File: src/rtl/context_restore_sequencer_if.sv
// Context restore sequencer bus.
// Groups the switch handshake, the valid-table update inputs (ctx_saved,
// freed), the context store read port and the restore beat stream.
//   master : the environment (requester, writer, memory controller, store).
//   slave  : the sequencer.
interface context_restore_sequencer_if #(
    parameter int NUM_STAGES = 4
);
    logic                  switch_req;
    logic [7:0]            switch_thread;
    logic                  switch_ack;
    logic                  switch_miss;
    logic                  ctx_saved;
    logic [7:0]            ctx_saved_thread;
    logic                  freed;
    logic [8:0]            freed_address;
    logic                  rd_en;
    logic [7:0]            rd_thread;
    logic [1:0]            rd_stage;
    logic [3:0]            rd_field;
    logic [31:0]           rd_data;
    logic                  rst_valid;
    logic [1:0]            rst_stage;
    logic [3:0]            rst_field;
    logic [31:0]           rst_data;
    logic [NUM_STAGES-1:0] stage_select;
    logic                  busy;

    modport master (
        output switch_req, switch_thread, ctx_saved, ctx_saved_thread,
               freed, freed_address, rd_data,
        input  switch_ack, switch_miss, rd_en, rd_thread, rd_stage, rd_field,
               rst_valid, rst_stage, rst_field, rst_data, stage_select, busy
    );

    modport slave (
        input  switch_req, switch_thread, ctx_saved, ctx_saved_thread,
               freed, freed_address, rd_data,
        output switch_ack, switch_miss, rd_en, rd_thread, rd_stage, rd_field,
               rst_valid, rst_stage, rst_field, rst_data, stage_select, busy
    );
endinterface

File: src/rtl/context_restore_sequencer.sv
// Context restore sequencer.
// On an accepted switch request it walks the thread's saved context
// (NUM_STAGES x FIELDS_PER_STAGE 32-bit fields), streams each word out as a
// restore beat, raises the per-stage restore mux select once a stage's last
// field has gone out, and finishes with a one-cycle switch_ack.
// A per-thread valid table (set by ctx_saved, cleared by freed, freed wins)
// decides hit/miss; freeing the thread being restored aborts the walk.
// Ports:
//   clk, rst_n : clock, synchronous active-low reset.
//   bus        : context_restore_sequencer_if.slave (handshake, table
//                updates, store read port, restore beats, stage_select, busy).
// Optional feature macro CTX_CONSUME_EN: a successful restore clears the
// thread's valid bit in its ack cycle (a same-cycle ctx_saved still wins).
module context_restore_sequencer #(
    parameter int NUM_STAGES       = 4,
    parameter int FIELDS_PER_STAGE = 15,
    parameter int NUM_THREADS      = 256
) (
    input  logic                         clk,
    input  logic                         rst_n,
    context_restore_sequencer_if.slave   bus
);
    localparam logic [1:0] LAST_STAGE = 2'(NUM_STAGES - 1);
    localparam logic [3:0] LAST_FIELD = 4'(FIELDS_PER_STAGE - 1);

    typedef enum logic [1:0] {IDLE, READ, DRAIN, DONE} state_t;

    state_t                 state_q, state_d;
    logic [NUM_THREADS-1:0] valid_q;
    logic [7:0]             thread_q;
    logic [1:0]             stage_q;
    logic [3:0]             field_q;
    logic                   ack_prev_q;
    logic                   miss_ack_q;
    // index 1: read issued last cycle, index 2: beat on the output this cycle
    logic [2:1]             vld_pipe;
    logic [2:1][1:0]        stg_pipe;
    logic [2:1][3:0]        fld_pipe;
    logic [31:0]            rst_data_q;
    logic [NUM_STAGES-1:0]  sel_q;

    logic accept, hit, abort, last_rd, rd_en, ack;

    always_comb begin
        // A pending miss ack also blocks acceptance so a held request is not
        // taken again in the very cycle it is being acknowledged.
        accept  = (state_q == IDLE) && bus.switch_req && !ack_prev_q && !miss_ack_q;
        hit     = valid_q[bus.switch_thread];
        abort   = ((state_q == READ) || (state_q == DRAIN)) && bus.freed &&
                  (bus.freed_address[7:0] == thread_q);
        last_rd = (stage_q == LAST_STAGE) && (field_q == LAST_FIELD);
        rd_en   = (state_q == READ) && !abort;
        ack     = (state_q == DONE) || miss_ack_q;

        state_d = state_q;
        unique case (state_q)
            IDLE:    if (accept && hit) state_d = READ;
            READ:    if (abort) state_d = IDLE;
                     else if (last_rd) state_d = DRAIN;
            // last read is in vld_pipe[1]; once it moves on, its beat is out
            DRAIN:   if (abort) state_d = IDLE;
                     else if (!vld_pipe[1]) state_d = DONE;
            DONE:    state_d = IDLE;
            default: state_d = IDLE;
        endcase
    end

    always_ff @(posedge clk) begin
        if (!rst_n) begin
            state_q    <= IDLE;
            valid_q    <= '0;
            thread_q   <= '0;
            stage_q    <= '0;
            field_q    <= '0;
            ack_prev_q <= 1'b0;
            miss_ack_q <= 1'b0;
            vld_pipe   <= '0;
            stg_pipe   <= '0;
            fld_pipe   <= '0;
            rst_data_q <= '0;
            sel_q      <= '0;
        end else begin
            state_q    <= state_d;
            ack_prev_q <= ack;
            miss_ack_q <= (accept && !hit) || abort;

            if (accept && hit) begin
                thread_q <= bus.switch_thread;
                stage_q  <= '0;
                field_q  <= '0;
            end else if (rd_en) begin
                if (field_q == LAST_FIELD) begin
                    field_q <= '0;
                    stage_q <= stage_q + 2'd1;
                end else begin
                    field_q <= field_q + 4'd1;
                end
            end

            vld_pipe   <= abort ? 2'b00 : {vld_pipe[1], rd_en};
            stg_pipe   <= {stg_pipe[1], stage_q};
            fld_pipe   <= {fld_pipe[1], field_q};
            rst_data_q <= bus.rd_data;

            if (abort || ack)
                sel_q <= '0;
            else if (vld_pipe[2] && (fld_pipe[2] == LAST_FIELD))
                sel_q[stg_pipe[2]] <= 1'b1;

            // Later assignments take priority: consume < ctx_saved < freed.
`ifdef CTX_CONSUME_EN
            if (state_q == DONE)
                valid_q[thread_q] <= 1'b0;
`else
`endif
            if (bus.ctx_saved)
                valid_q[bus.ctx_saved_thread] <= 1'b1;
            if (bus.freed)
                valid_q[bus.freed_address[7:0]] <= 1'b0;
        end
    end

    assign bus.switch_ack   = ack;
    assign bus.switch_miss  = miss_ack_q;
    assign bus.rd_en        = rd_en;
    assign bus.rd_thread    = thread_q;
    assign bus.rd_stage     = stage_q;
    assign bus.rd_field     = field_q;
    assign bus.rst_valid    = vld_pipe[2];
    assign bus.rst_stage    = stg_pipe[2];
    assign bus.rst_field    = fld_pipe[2];
    assign bus.rst_data     = rst_data_q;
    assign bus.stage_select = sel_q;
    assign bus.busy         = (state_q != IDLE);
endmodule

File: src/flat_wrapper.sv
// flat-port wrapper written by rule: the top's interface ports become plain ports
module context_restore_sequencer_flat 
#(
    parameter int NUM_STAGES       = 4,
    parameter int FIELDS_PER_STAGE = 15,
    parameter int NUM_THREADS      = 256
)
  (clk, rst_n, bus_switch_req, bus_switch_thread, bus_ctx_saved, bus_ctx_saved_thread, bus_freed, bus_freed_address, bus_rd_data, bus_switch_ack, bus_switch_miss, bus_rd_en, bus_rd_thread, bus_rd_stage, bus_rd_field, bus_rst_valid, bus_rst_stage, bus_rst_field, bus_rst_data, bus_stage_select, bus_busy);
  context_restore_sequencer_if #(.NUM_STAGES(NUM_STAGES)) bus_i ();
  input  logic clk;
  input  logic rst_n;
  input wire logic [$bits(bus_i.switch_req)-1:0] bus_switch_req;
  input wire logic [$bits(bus_i.switch_thread)-1:0] bus_switch_thread;
  input wire logic [$bits(bus_i.ctx_saved)-1:0] bus_ctx_saved;
  input wire logic [$bits(bus_i.ctx_saved_thread)-1:0] bus_ctx_saved_thread;
  input wire logic [$bits(bus_i.freed)-1:0] bus_freed;
  input wire logic [$bits(bus_i.freed_address)-1:0] bus_freed_address;
  input wire logic [$bits(bus_i.rd_data)-1:0] bus_rd_data;
  output wire logic [$bits(bus_i.switch_ack)-1:0] bus_switch_ack;
  output wire logic [$bits(bus_i.switch_miss)-1:0] bus_switch_miss;
  output wire logic [$bits(bus_i.rd_en)-1:0] bus_rd_en;
  output wire logic [$bits(bus_i.rd_thread)-1:0] bus_rd_thread;
  output wire logic [$bits(bus_i.rd_stage)-1:0] bus_rd_stage;
  output wire logic [$bits(bus_i.rd_field)-1:0] bus_rd_field;
  output wire logic [$bits(bus_i.rst_valid)-1:0] bus_rst_valid;
  output wire logic [$bits(bus_i.rst_stage)-1:0] bus_rst_stage;
  output wire logic [$bits(bus_i.rst_field)-1:0] bus_rst_field;
  output wire logic [$bits(bus_i.rst_data)-1:0] bus_rst_data;
  output wire logic [$bits(bus_i.stage_select)-1:0] bus_stage_select;
  output wire logic [$bits(bus_i.busy)-1:0] bus_busy;
  assign bus_i.switch_req = bus_switch_req;
  assign bus_i.switch_thread = bus_switch_thread;
  assign bus_i.ctx_saved = bus_ctx_saved;
  assign bus_i.ctx_saved_thread = bus_ctx_saved_thread;
  assign bus_i.freed = bus_freed;
  assign bus_i.freed_address = bus_freed_address;
  assign bus_i.rd_data = bus_rd_data;
  assign bus_switch_ack = bus_i.switch_ack;
  assign bus_switch_miss = bus_i.switch_miss;
  assign bus_rd_en = bus_i.rd_en;
  assign bus_rd_thread = bus_i.rd_thread;
  assign bus_rd_stage = bus_i.rd_stage;
  assign bus_rd_field = bus_i.rd_field;
  assign bus_rst_valid = bus_i.rst_valid;
  assign bus_rst_stage = bus_i.rst_stage;
  assign bus_rst_field = bus_i.rst_field;
  assign bus_rst_data = bus_i.rst_data;
  assign bus_stage_select = bus_i.stage_select;
  assign bus_busy = bus_i.busy;
  context_restore_sequencer #(.NUM_STAGES(NUM_STAGES), .FIELDS_PER_STAGE(FIELDS_PER_STAGE), .NUM_THREADS(NUM_THREADS)) u_core (.clk(clk), .rst_n(rst_n), .bus(bus_i));
endmodule
File: config.mk
export PLATFORM = ihp-sg13g2
export DESIGN_NAME = context_restore_sequencer_flat
export DESIGN_NICKNAME = d
export VERILOG_FILES = /design/src/rtl/context_restore_sequencer_if.sv /design/src/rtl/context_restore_sequencer.sv /design/src/flat_wrapper.sv
export SDC_FILE = /design/constraint.sdc
export NUM_CORES = 1
export LEC_CHECK = 0
export ABC_AREA = 0
export BUFFER_PORTS_ARGS = -buffer_cell sg13g2_buf_4
export CAP_MARGIN = 20
export CORE_MARGIN = 24
export CORE_UTILIZATION = 50
export CTS_CLUSTER_DIAMETER = 200
export DETAILED_ROUTE_END_ITERATION = 12
export PLACE_DENSITY_LB_ADDON = 0.3
export SETUP_SLACK_MARGIN = 0.2
export SLEW_MARGIN = 25
export SYNTH_ARGS = -nofsm -noshare
export SYNTH_HDL_FRONTEND = slang
export SYNTH_SLANG_ARGS = --single-unit
File: constraint.sdc
create_clock -name clk -period 3.5 [get_ports clk]
set_clock_uncertainty 0.2 [all_clocks]
set_input_delay 0.35 -clock clk [delete_from_list [all_inputs] [get_ports clk]]
set_output_delay 0.35 -clock clk [all_outputs]
set_load 0.02 [all_outputs]
==> impl_metrics.toml, run 1 <==
[status]
status = "finished, final reports clean"

[finish]
synthToLayoutAreaGrowth_pct = 21.8
multi_input_area_um2 = 12300
nets = 2320
drive_above_1_share = 0.0888
fill_cells = 2986
register_area_um2 = 15900
antennaDiodeCount = 0

[clocking]
clkTransAtPathRegs_ns = 0.03
cts_setup_buffers = 0
cts-root-buf = "buf_8"
clk_latency_ns = 0.33
cts_resized = 0
cts_buffer_depth = 3
cts_sinks = 324
cts_max_level = 3
numCtsBuffers = 50
tritoncts = "built"

[critical_path]
setup.worst_path.start = "bus_switch_thread[1]"
ff2ff_path_depth = 9
critical_path_arrival_ns = 2.52
r2r_end = "u_core.bus.rd_field[0]"
r2r_slack_ns = 1.30
startpoint_type = "input port"
endpoint_kind = "register"
critical_path.max_fanout = 8
crit_type = "in2reg"
critPathRequiredTime_ns = 3.49
r2r-start = "u_core.valid_q[84]"

[route]
remaining_drc_errors = 0
totalWireLength_um = 74100
postRouteAntennaNets = 0
drt_iter0_markers = 979
metal3RoutedLength_um = 32600
detail_route.wl_per_cell_um = 32.7
vias = 14500
topRoutingLayerUsed = "Metal5"
routed_via_density = 6.40
wl_metal4_um = 4860
dr.pass1.iters = 5
wl_metal2_um = 36500

[timing]
min_period_ns = 2.53
max_freq_mhz = 395
drv_fanout = 0
max_slew.worst_pin.slew_ns = 1.13
slew_viol_final = 0
period_share = 0.724
max_slew_margin = 0.548
whs_ns = 0.0373
tns_ns = 0
rsz0062_at_grt = "false"
setup_viol = 0
hold_viol = 0

[power_and_ir_drop]
seq_power_share = 0.568
p_comb_frac = 0.061
power.switching_w = 0.00146
leakage_nw = 1630
p_int_w = 0.00745
p_clk_frac = 0.371
power.density_nw_per_um2 = 242
switching_share = 0.163
vdd_drop_max_uv = 4560
p_total_w = 0.00891

[grt]
global_route.overflow_total = 0
grt.total_usage = 0.110
grt_max_degree = 9
grt_pass1_vias = 14200
antenna_found_initial = 0
grt_pass1_wl_um = 109000

[die]
fp.dieW_um = 294
coreArea_um2 = 59500
start_util = 0.509
die_area_um2 = 86400
ios = 123
rows = 64
nWellTaps = 0
fp.dieH_um = 294

[place]
io_buffers = 121
gp_congestion = 0.521
detailed_place_hpwl_um = 54600

[synthesis]
ys_seq_area_frac = 0.525
synth_mux_area_frac = 0.0924
synth_xor_area_frac = 0.00432
synth.distinct_cells = 36
yosys-top-cells-count = "dfrbpq_1 (324), nor2_1 (306), o21ai_1 (276), a21oi_1 (263), buf_1 (145)"
synth_compound_area_frac = 0.170
yosys.area_share.simple = 0.140
synth_comb_area_leader = "compound AO/OA/AOI/OAI gates"
synth_largest_area_cell = "dfrbpq_1"
synth-seq-cells = 324
yosysWarnings = 1
avgSynthCellArea_um2 = 17.8
synth_top_cell_area_share = 0.525
synth.area.top_cells = "dfrbpq_1 (52%), o21ai_1 (8.3%), a21oi_1 (7.9%), mux4_1 (7.7%), nor2_1 (7.3%)"
postSynthCellCount = 1697
synth_most_common_cell = "dfrbpq_1"
ys.flop_type = "dfrbpq_1"
synth.cell_area_um2 = 30300

[flow_run]
cap_violations = 0

[worst_hold_path]
hp-start = "rst_n"
hold_depth = 3
hold_end = "u_core.valid_q[108]"
hp-class = "in2reg"
==> worst max path at each step <==
stage | end | slack [ns] | cells past startpoint
after floorplan | u_core.bus.rd_thread[4] | 1.52 | 13
after global routing | u_core.bus.rd_field[0] | 0.91 | 12
final | u_core.bus.rd_field[0] | 0.97 | 12
after CTS | u_core.bus.rd_field[2] | 1.04 | 12
after detailed placement | u_core.bus.rd_field[2] | 0.70 | 12
after global placement | u_core.bus.rd_field[3] | 0.75 | 12
==> timing repair <==
action                     CTS  global route
hold buffers                32             0
hold endpoints to repair    32             0
setup endpoints to repair    0             0
==> cell families (layout without fill, tap and decap cells) <==
group,Yosys count,count (layout)
XOR/XNOR,9,9
AO/OA/AOI/OAI,561,561
flip-flops,324,324
buffers and inverters,192,436
multiplexers,87,87
AND/OR/NAND/NOR,523,523
other,1,324
==> final cells by class <==
type,count,share of cell area
timing repair buffer,364,0.104
inverter,14,0.00226
clock buffer,57,0.0648
sequential,324,0.431
multi-input combinational,1180,0.334
tie,324,0.0638
clock inverter,1,0.000295
==> cells in the final DEF (no fill, tap or decap), types with 12 or more instances in the layout <==
cell type / instances
a21oi_1: 263
a22oi_1: 15
and2_1: 59
buf_1: 200
buf_16: 48
buf_4: 121
dfrbpq_1: 324
dlygate4sd3_1: 32
inv_1: 12
mux2_1: 26
mux4_1: 61
nand2_1: 39
nand2b_1: 18
nand3_1: 18
nor2_1: 306
nor2b_1: 18
nor3_1: 19
o21ai_1: 276
or2_1: 16
tiehi: 324
==> registers in the layout (all words and copies together) (netlist names) <==
name / count
u_core.bus.rd_thread: 8
u_core.bus.rst_data: 32
u_core.bus.switch_miss: 1
u_core.ack_prev_q: 1
u_core.state_q: 2
u_core.bus.rst_field: 4
u_core.bus.stage_select: 4
u_core.bus.rd_stage: 2
u_core.bus.rd_field: 4
u_core.stg_pipe: 2
u_core.bus.rst_stage: 2
u_core.fld_pipe: 4
u_core.valid_q: 256
u_core.vld_pipe: 2
==> worst max-delay path, stage by stage <==
cell      delay [ns]
buf_4           0.12
buf_1           0.27
buf_2           0.27
mux4_1          0.28
and2_1          0.08
a221oi_1        0.14
a221oi_1        0.15
a22oi_1         0.23
nor2_1          0.10
or2_1           0.22
buf_1           0.21
nor3_2          0.12
==> per-stage QoR <==
step / setup WS (ns) / area (um^2) / cells / util
2_1_floorplan: 1.52 / 32600 / 2020 / -
3_3_place_gp: 0.746 / 33900 / 2174 / 0.571
3_5_place_dp: 0.698 / 33900 / 2174 / 0.571
4_1_cts: 1.04 / 36900 / 2264 / 0.620
5_1_grt: 0.909 / 36900 / 2264 / 0.620
6_report: 0.968 / 36900 / 2264 / 0.620
==> per-layer routing <==
metal | track usage | vias up
Metal1 | - | 7010
Metal2 | 0.270 | 6820
Metal3 | 0.174 | 639
Metal4 | 0.00873 | 12
Metal5 | 0 | -
==> power by group through the flow <==
stage / combinational [W] / sequential, W / clock (W)
finish: 0.000543 / 0.00506 / 0.00330
detailed placement: 0.000502 / 0.00511 / 0
global placement: 0.000495 / 0.00511 / 0
global route: 0.000583 / 0.00506 / 0.00343
CTS: 0.000527 / 0.00506 / 0.00330
floorplan: 0.000350 / 0.00512 / 0
(Power assumes the default switching activity.)
==> inputs of run 2 (changes only) <==
- ABC_AREA: 0 -> 1
- clock period: 3.5 -> 2.4 ns (I/O delays scaled with it)
==> run 2 against run 1 <==
Combinational power up 90%. Die area up 6.1%. Final area up 6.4%. Setup slack worse by 0.63 ns. Worst hold slack better by 0.011 ns. Clock-buffer cell count unchanged. Wire length up 10%. Largest cell class unchanged. Clock power up 47%. Critical path depth up 4. Cell count up 24%. Critical endpoint is now u_core.bus.switch_miss.
==> impl_metrics.toml, run 2 <==
[synthesis]
synth.cell_area_um2 = 32500
yosysWarnings = 1
synth.distinct_cells = 34
ys.flop_type = "dfrbpq_1"
postSynthCellCount = 2227
synth_top_cell_area_share = 0.489
synth-seq-cells = 324
ys_seq_area_frac = 0.489
synth.area.top_cells = "dfrbpq_1 (49%), a21oi_1 (8.8%), nor2_1 (7.3%), nor3_1 (5.5%), nand2_1 (5.0%)"
synth_most_common_cell = "nor2_1"
avgSynthCellArea_um2 = 14.6
yosys-top-cells-count = "nor2_1 (326), dfrbpq_1 (324), a21oi_1 (315), nand2_1 (223), nor3_1 (198)"
synth_largest_area_cell = "dfrbpq_1"

[critical_path]
critical_path.max_fanout = 8
critPathRequiredTime_ns = 2.40
cp-endpoint = "u_core.bus.switch_miss"
crit_type = "in2reg"
ff2ff_path_depth = 12
startpoint_type = "input port"
setup.worst_path.start = "bus_switch_thread[2]"
endpoint_kind = "register"
critical_path_arrival_ns = 2.06
r2r-start = "u_core.valid_q[63]"
r2r_end = "u_core.bus.switch_miss"
r2r_slack_ns = 0.45

[die]
rows = 66
ios = 123
fp.dieW_um = 303
coreArea_um2 = 63500
die_area_um2 = 91700
fp.dieH_um = 303
nWellTaps = 0
start_util = 0.511

[route]
remaining_drc_errors = 0
dr.pass1.iters = 5
drt_iter0_markers = 1410
totalWireLength_um = 81500
postRouteAntennaNets = 0
routed_via_density = 6.03
detail_route.wl_per_cell_um = 29.0
vias = 17000

[clocking]
clkTransAtPathRegs_ns = 0.03
cts-root-buf = "buf_8"
numCtsBuffers = 50
clk_latency_ns = 0.33
cts_sinks = 324
tritoncts = "built"
cts_max_level = 3
cts_buffer_depth = 3

[finish]
antennaDiodeCount = 0
largest_reg_flops = 256
nets = 2868
drive_above_1_share = 0.0964
regMostFlops = "u_core.valid_q"
final_core_util = 0.618
final_common_cell = "nor2_1"
synthToLayoutAreaGrowth_pct = 20.8
most-common-layout-cells = "nor2_1 (326), dfrbpq_1 (324), tiehi (324), a21oi_1 (315), nand2_1 (223)"

[power_and_ir_drop]
leakage_nw = 1740
power.density_nw_per_um2 = 340
vdd_drop_max_uv = 5950

[flow_run]
cap_violations = 0

[place]
detailed_place_hpwl_um = 61100
io_buffers = 121
gp_congestion = 0.528

[grt]
grtUsagemetal2 = 0.277
grt_pass1_vias = 16400
grt_util_metal3 = 0.178
global_route.overflow_total = 0
metal4_usage = 0.00615
antenna_found_initial = 0
grt_max_degree = 9
grt.total_usage = 0.113
grt_pass1_wl_um = 121000
grt.busiest_layer = "Metal2"

[timing]
rsz0062_at_grt = "false"
drv_fanout = 0
max_slew.worst_pin.slew_ns = 0.649
max_slew_margin = 0.741
max_freq_mhz = 485
min_period_ns = 2.06
slew_viol_final = 0
period_share = 0.859
whs_ns = 0.0479
tns_ns = 0
setup_viol = 0
hold_viol = 0

[status]
status = "finished, final reports clean"

[worst_hold_path]
hp-class = "reg2reg"
==> run 2: cell families (layout without fill, tap and decap cells) <==
group	Yosys count	after routing	synth area share
buffers and inverters	402	664	0.114
xor gates and xnor gates	8	8	0.00358
AOI/OAI and AO/OA	442	442	0.125
other	1	324	0.000224
DFF	324	324	0.489
and+or+nand+nor	1050	1050	0.268
==> run 2: final cells by class <==
type                       count  area, um^2
clock buffer                  57        2390
clock inverter                 1        10.9
fill                        3288       24200
inverter                     158         909
multi-input combinational   1500       12900
sequential                   324       15900
tie                          324        2350
timing repair buffer         448        4810
==> run 2: what timing repair did <==
item                                    in CTS  in global routing
hold buffers                                48                  0
endpoints found under the setup margin       0                  1
endpoints found under the hold margin       45                  0
gates resized for setup                      0                  3
setup buffers                                0                  0
==> run 2: worst min path at each step <==
stage,start,endpoint,slack [ns],cells after the start
after global routing,bus_freed_address[0],u_core.valid_q[247],0.04,4
after detailed placement,u_core.fld_pipe[3],u_core.bus.rst_field[3],0.05,2
after floorplan,u_core.fld_pipe[0],u_core.bus.rst_field[0],0.04,2
after global placement,u_core.stg_pipe[0],u_core.bus.rst_stage[0],0.04,2
final,u_core.fld_pipe[2],u_core.bus.rst_field[2],0.05,2
after CTS,bus_ctx_saved_thread[6],u_core.valid_q[43],0.03,4
==> run 2: power breakdown <==
group | total [W] | internal, W | switching [W]
clock | 0.00486 | 0.00317 | 0.00169
sequential | 0.00746 | 0.00742 | 0.0000405
combinational | 0.00103 | 0.000385 | 0.000648
==> run 2: routing by layer <==
layer   share of wire  wire [um]  vias to the layer above
Metal1              -          -                     8349
Metal2           0.49      39800                     7821
Metal3           0.44      35600                      771
Metal4          0.072       5890                       18
Metal5         0.0018        145                        -
==> run 2: through the flow <==
step                      instances  setup WS [ns]  area (um^2)  power [W]
final                          2812          0.338        39200     0.0133
after global routing           2812          0.214        39200     0.0136
after CTS                      2812          0.346        39200     0.0133
after detailed placement       2706         0.0965        36000    0.00847
after global placement         2706         0.0944        36000    0.00846
after floorplan                2550          0.648        34800    0.00816
==> run 2: worst max-delay path, stage by stage <==
cell and delay, ns:
buf_4 0.11, inv_8 0.06, buf_8 0.09, buf_1 0.18, nor2_1 0.08, nor3_1 0.11
nand3b_1 0.10, nand3_1 0.11, nand3_1 0.08, nand3_1 0.08, nand3_1 0.06, nand3_1 0.16
buf_1 0.11, nand3_1 0.05, dlygate4sd3_1 0.37, a21oi_1 0.06
==> inputs of run 3 (changes only) <==
- clock period: 2.4 -> 1.9 ns (I/O delays scaled with it)
==> run 3 against run 2 <==
Wire length grew 7.4%. Via count increased by 4.5%. Combinational power grew 47%. Total power increased by 28%. Sequential power is 26% higher. Utilization up 2.0 points. Cell count rose by 1.9%. Final area rose by 3.2%. Worst hold slack worse by 0.0087 ns. Flip-flop and latch count unchanged. Clock-buffer cell count unchanged. Largest cell class unchanged. Largest power group unchanged.
==> impl_metrics.toml, run 3 (synthesis results as in run 2) <==
[status]
status = "finished, final reports clean"

[flow_run]
cap_violations = 0

[timing]
slew_viol_final = 0
rsz0062_at_grt = "true"
setup_ws_ns = 0.0498
max_slew.worst_pin.slew_ns = 0.487
drv_fanout = 0
max_slew_margin = 0.806
period_share = 0.974
hold_viol = 0
tns_ns = 0
min_period_ns = 1.85
setup_viol = 0
max_freq_mhz = 540

[clocking]
tritoncts = "built"
cts_buffer_depth = 3
cts-root-buf = "buf_8"
clk_latency_ns = 0.33
cts_max_level = 3
numCtsBuffers = 50
cts_sinks = 324
clkTransAtPathRegs_ns = 0.03

[place]
dpl_cell_area_um2 = 37000
io_buffers = 121
detailed_place_hpwl_um = 64400
gp_congestion = 0.522
pre_cts_slack_ns = -0.329

[die]
coreArea_um2 = 63500
start_util = 0.511
rows = 66
fp.dieH_um = 303
fp.dieW_um = 303
ios = 123
nWellTaps = 0
die_area_um2 = 91700

[critical_path]
r2r-start = "u_core.valid_q[196]"
endpoint_kind = "register"
ff2ff_path_depth = 15
critical_path_arrival_ns = 1.85
r2r_end = "u_core.state_q[1]"
crit_type = "in2reg"
startpoint_type = "input port"
critPathRequiredTime_ns = 1.90
critical_path.max_fanout = 8
r2r_slack_ns = 0.06

[finish]
antennaDiodeCount = 0
nets = 2922
final_cell_area_um2 = 40500
drive_above_1_share = 0.119
synthToLayoutAreaGrowth_pct = 24.7
final_common_cell = "tiehi"
largest_reg_flops = 256
regMostFlops = "u_core.valid_q"
most-common-layout-cells = "tiehi (324), nor2_1 (323), dfrbpq_1 (316), a21oi_1 (311), buf_1 (233)"

[route]
drt_iter0_markers = 1410
remaining_drc_errors = 0
postRouteAntennaNets = 0
vias = 17700
totalWireLength_um = 87600
routed_via_density = 6.19
dr.pass1.iters = 5
detail_route.wl_per_cell_um = 30.6

[grt]
grt_pass1_vias = 16700
grt_pass1_wl_um = 127000
global_route.overflow_total = 0
antenna_found_initial = 0
grt.total_usage = 0.120
grt_max_degree = 9

[power_and_ir_drop]
seq_power_share = 0.553
p_int_w = 0.0140
power.switching_w = 0.00306
power.density_nw_per_um2 = 421
leakage_nw = 1680
switching_share = 0.179
p_clk_frac = 0.359
p_comb_frac = 0.089
vdd_drop_max_uv = 8880

[worst_hold_path]
hold_depth = 5
hold_end = "u_core.valid_q[245]"
hp-start = "bus_ctx_saved_thread[2]"
hp-class = "in2reg"
run 3: changes by cell type in the layout (fill, tap and decap cells not counted), moves of 6 or more:
cell,change
dfrbpq_2,+8
buf_4,+8
buf_16,+6
buf_1,+12
buf_8,+33
dfrbpq_1,-8
dlygate4sd3_1,-6
run 3: worst max-delay path, cell delays in order:
cell and delay, ns:
buf_8 0.10, buf_8 0.10, buf_2 0.10, nor2_1 0.07, nand3b_1 0.09, nand3_1 0.13, nand3_1 0.10, nand2_2 0.07
nand2_2 0.04, nand3_1 0.16, nand3_1 0.08, nand2_1 0.07, nand2_2 0.04, nand2_2 0.06, nand2_2 0.08, inv_8 0.05
nor2_2 0.09, buf_2 0.11, inv_4 0.04, nor3_2 0.06
run 3: stage by stage:
stage,util,instances,hold WS (ns),power (W)
2_1_floorplan,-,2550,0.0412,0.0103
6_report,0.638,2866,0.0392,0.0171
4_1_cts,0.635,2863,0.00413,0.0170
3_3_place_gp,0.583,2748,0.0439,0.0108
5_1_grt,0.638,2866,0.0226,0.0174
3_5_place_dp,0.583,2748,0.0472,0.0108
run 3: area by class of cell:
| type | instances | area, um^2 |
|---|---|---|
| Clock buffer | 57 | 2390 |
| Sequential cell | 324 | 15900 |
| Tie cell | 324 | 2350 |
| Multi-Input combinational cell | 1500 | 12900 |
| Inverter | 158 | 920 |
| Timing Repair Buffer | 502 | 5980 |
| Clock inverter | 1 | 10.9 |
| Fill cell | 3214 | 23000 |
run 3: how the worst max path moves through the flow:
stage	startpoint	to	slack [ns]	depth (start not counted)
final	bus_switch_thread[0]	u_core.bus.rd_stage[0]	0.05	20
after global routing	u_core.valid_q[123]	u_core.bus.switch_miss	-0.05	17
after CTS	u_core.valid_q[123]	u_core.bus.rd_field[1]	0.07	18
after detailed placement	bus_switch_thread[2]	u_core.bus.rd_thread[0]	-0.33	19
after global placement	bus_switch_thread[2]	u_core.state_q[0]	-0.33	19
after floorplan	bus_switch_thread[2]	u_core.bus.rd_thread[6]	0.21	18
run 3: what timing repair did:
action | CTS | global route
hold buffers | 43 | 0
endpoints found under the setup margin | 17 | 31
setup buffers | 14 | 3
resized for setup | 18 | 27
hold endpoints to repair | 54 | 0
pin swaps | 15 | 17
run 3: power by group through the flow:
stage               Clock, W  Sequential, W  Combinational (W)
floorplan                  0        0.00952           0.000781
global placement           0        0.00950            0.00128
detailed placement         0        0.00950            0.00130
CTS                  0.00611        0.00942            0.00142
global route         0.00636        0.00943            0.00162
finish               0.00612        0.00943            0.00151
run 3: routing by layer:
metal / global-route usage / vias up / wire [um]
Metal1: - / 8472 / -
Metal2: 0.292 / 8221 / 41500
Metal3: 0.190 / 1013 / 38300
Metal4: 0.00615 / 23 / 7570
Metal5: 0.000702 / - / 209
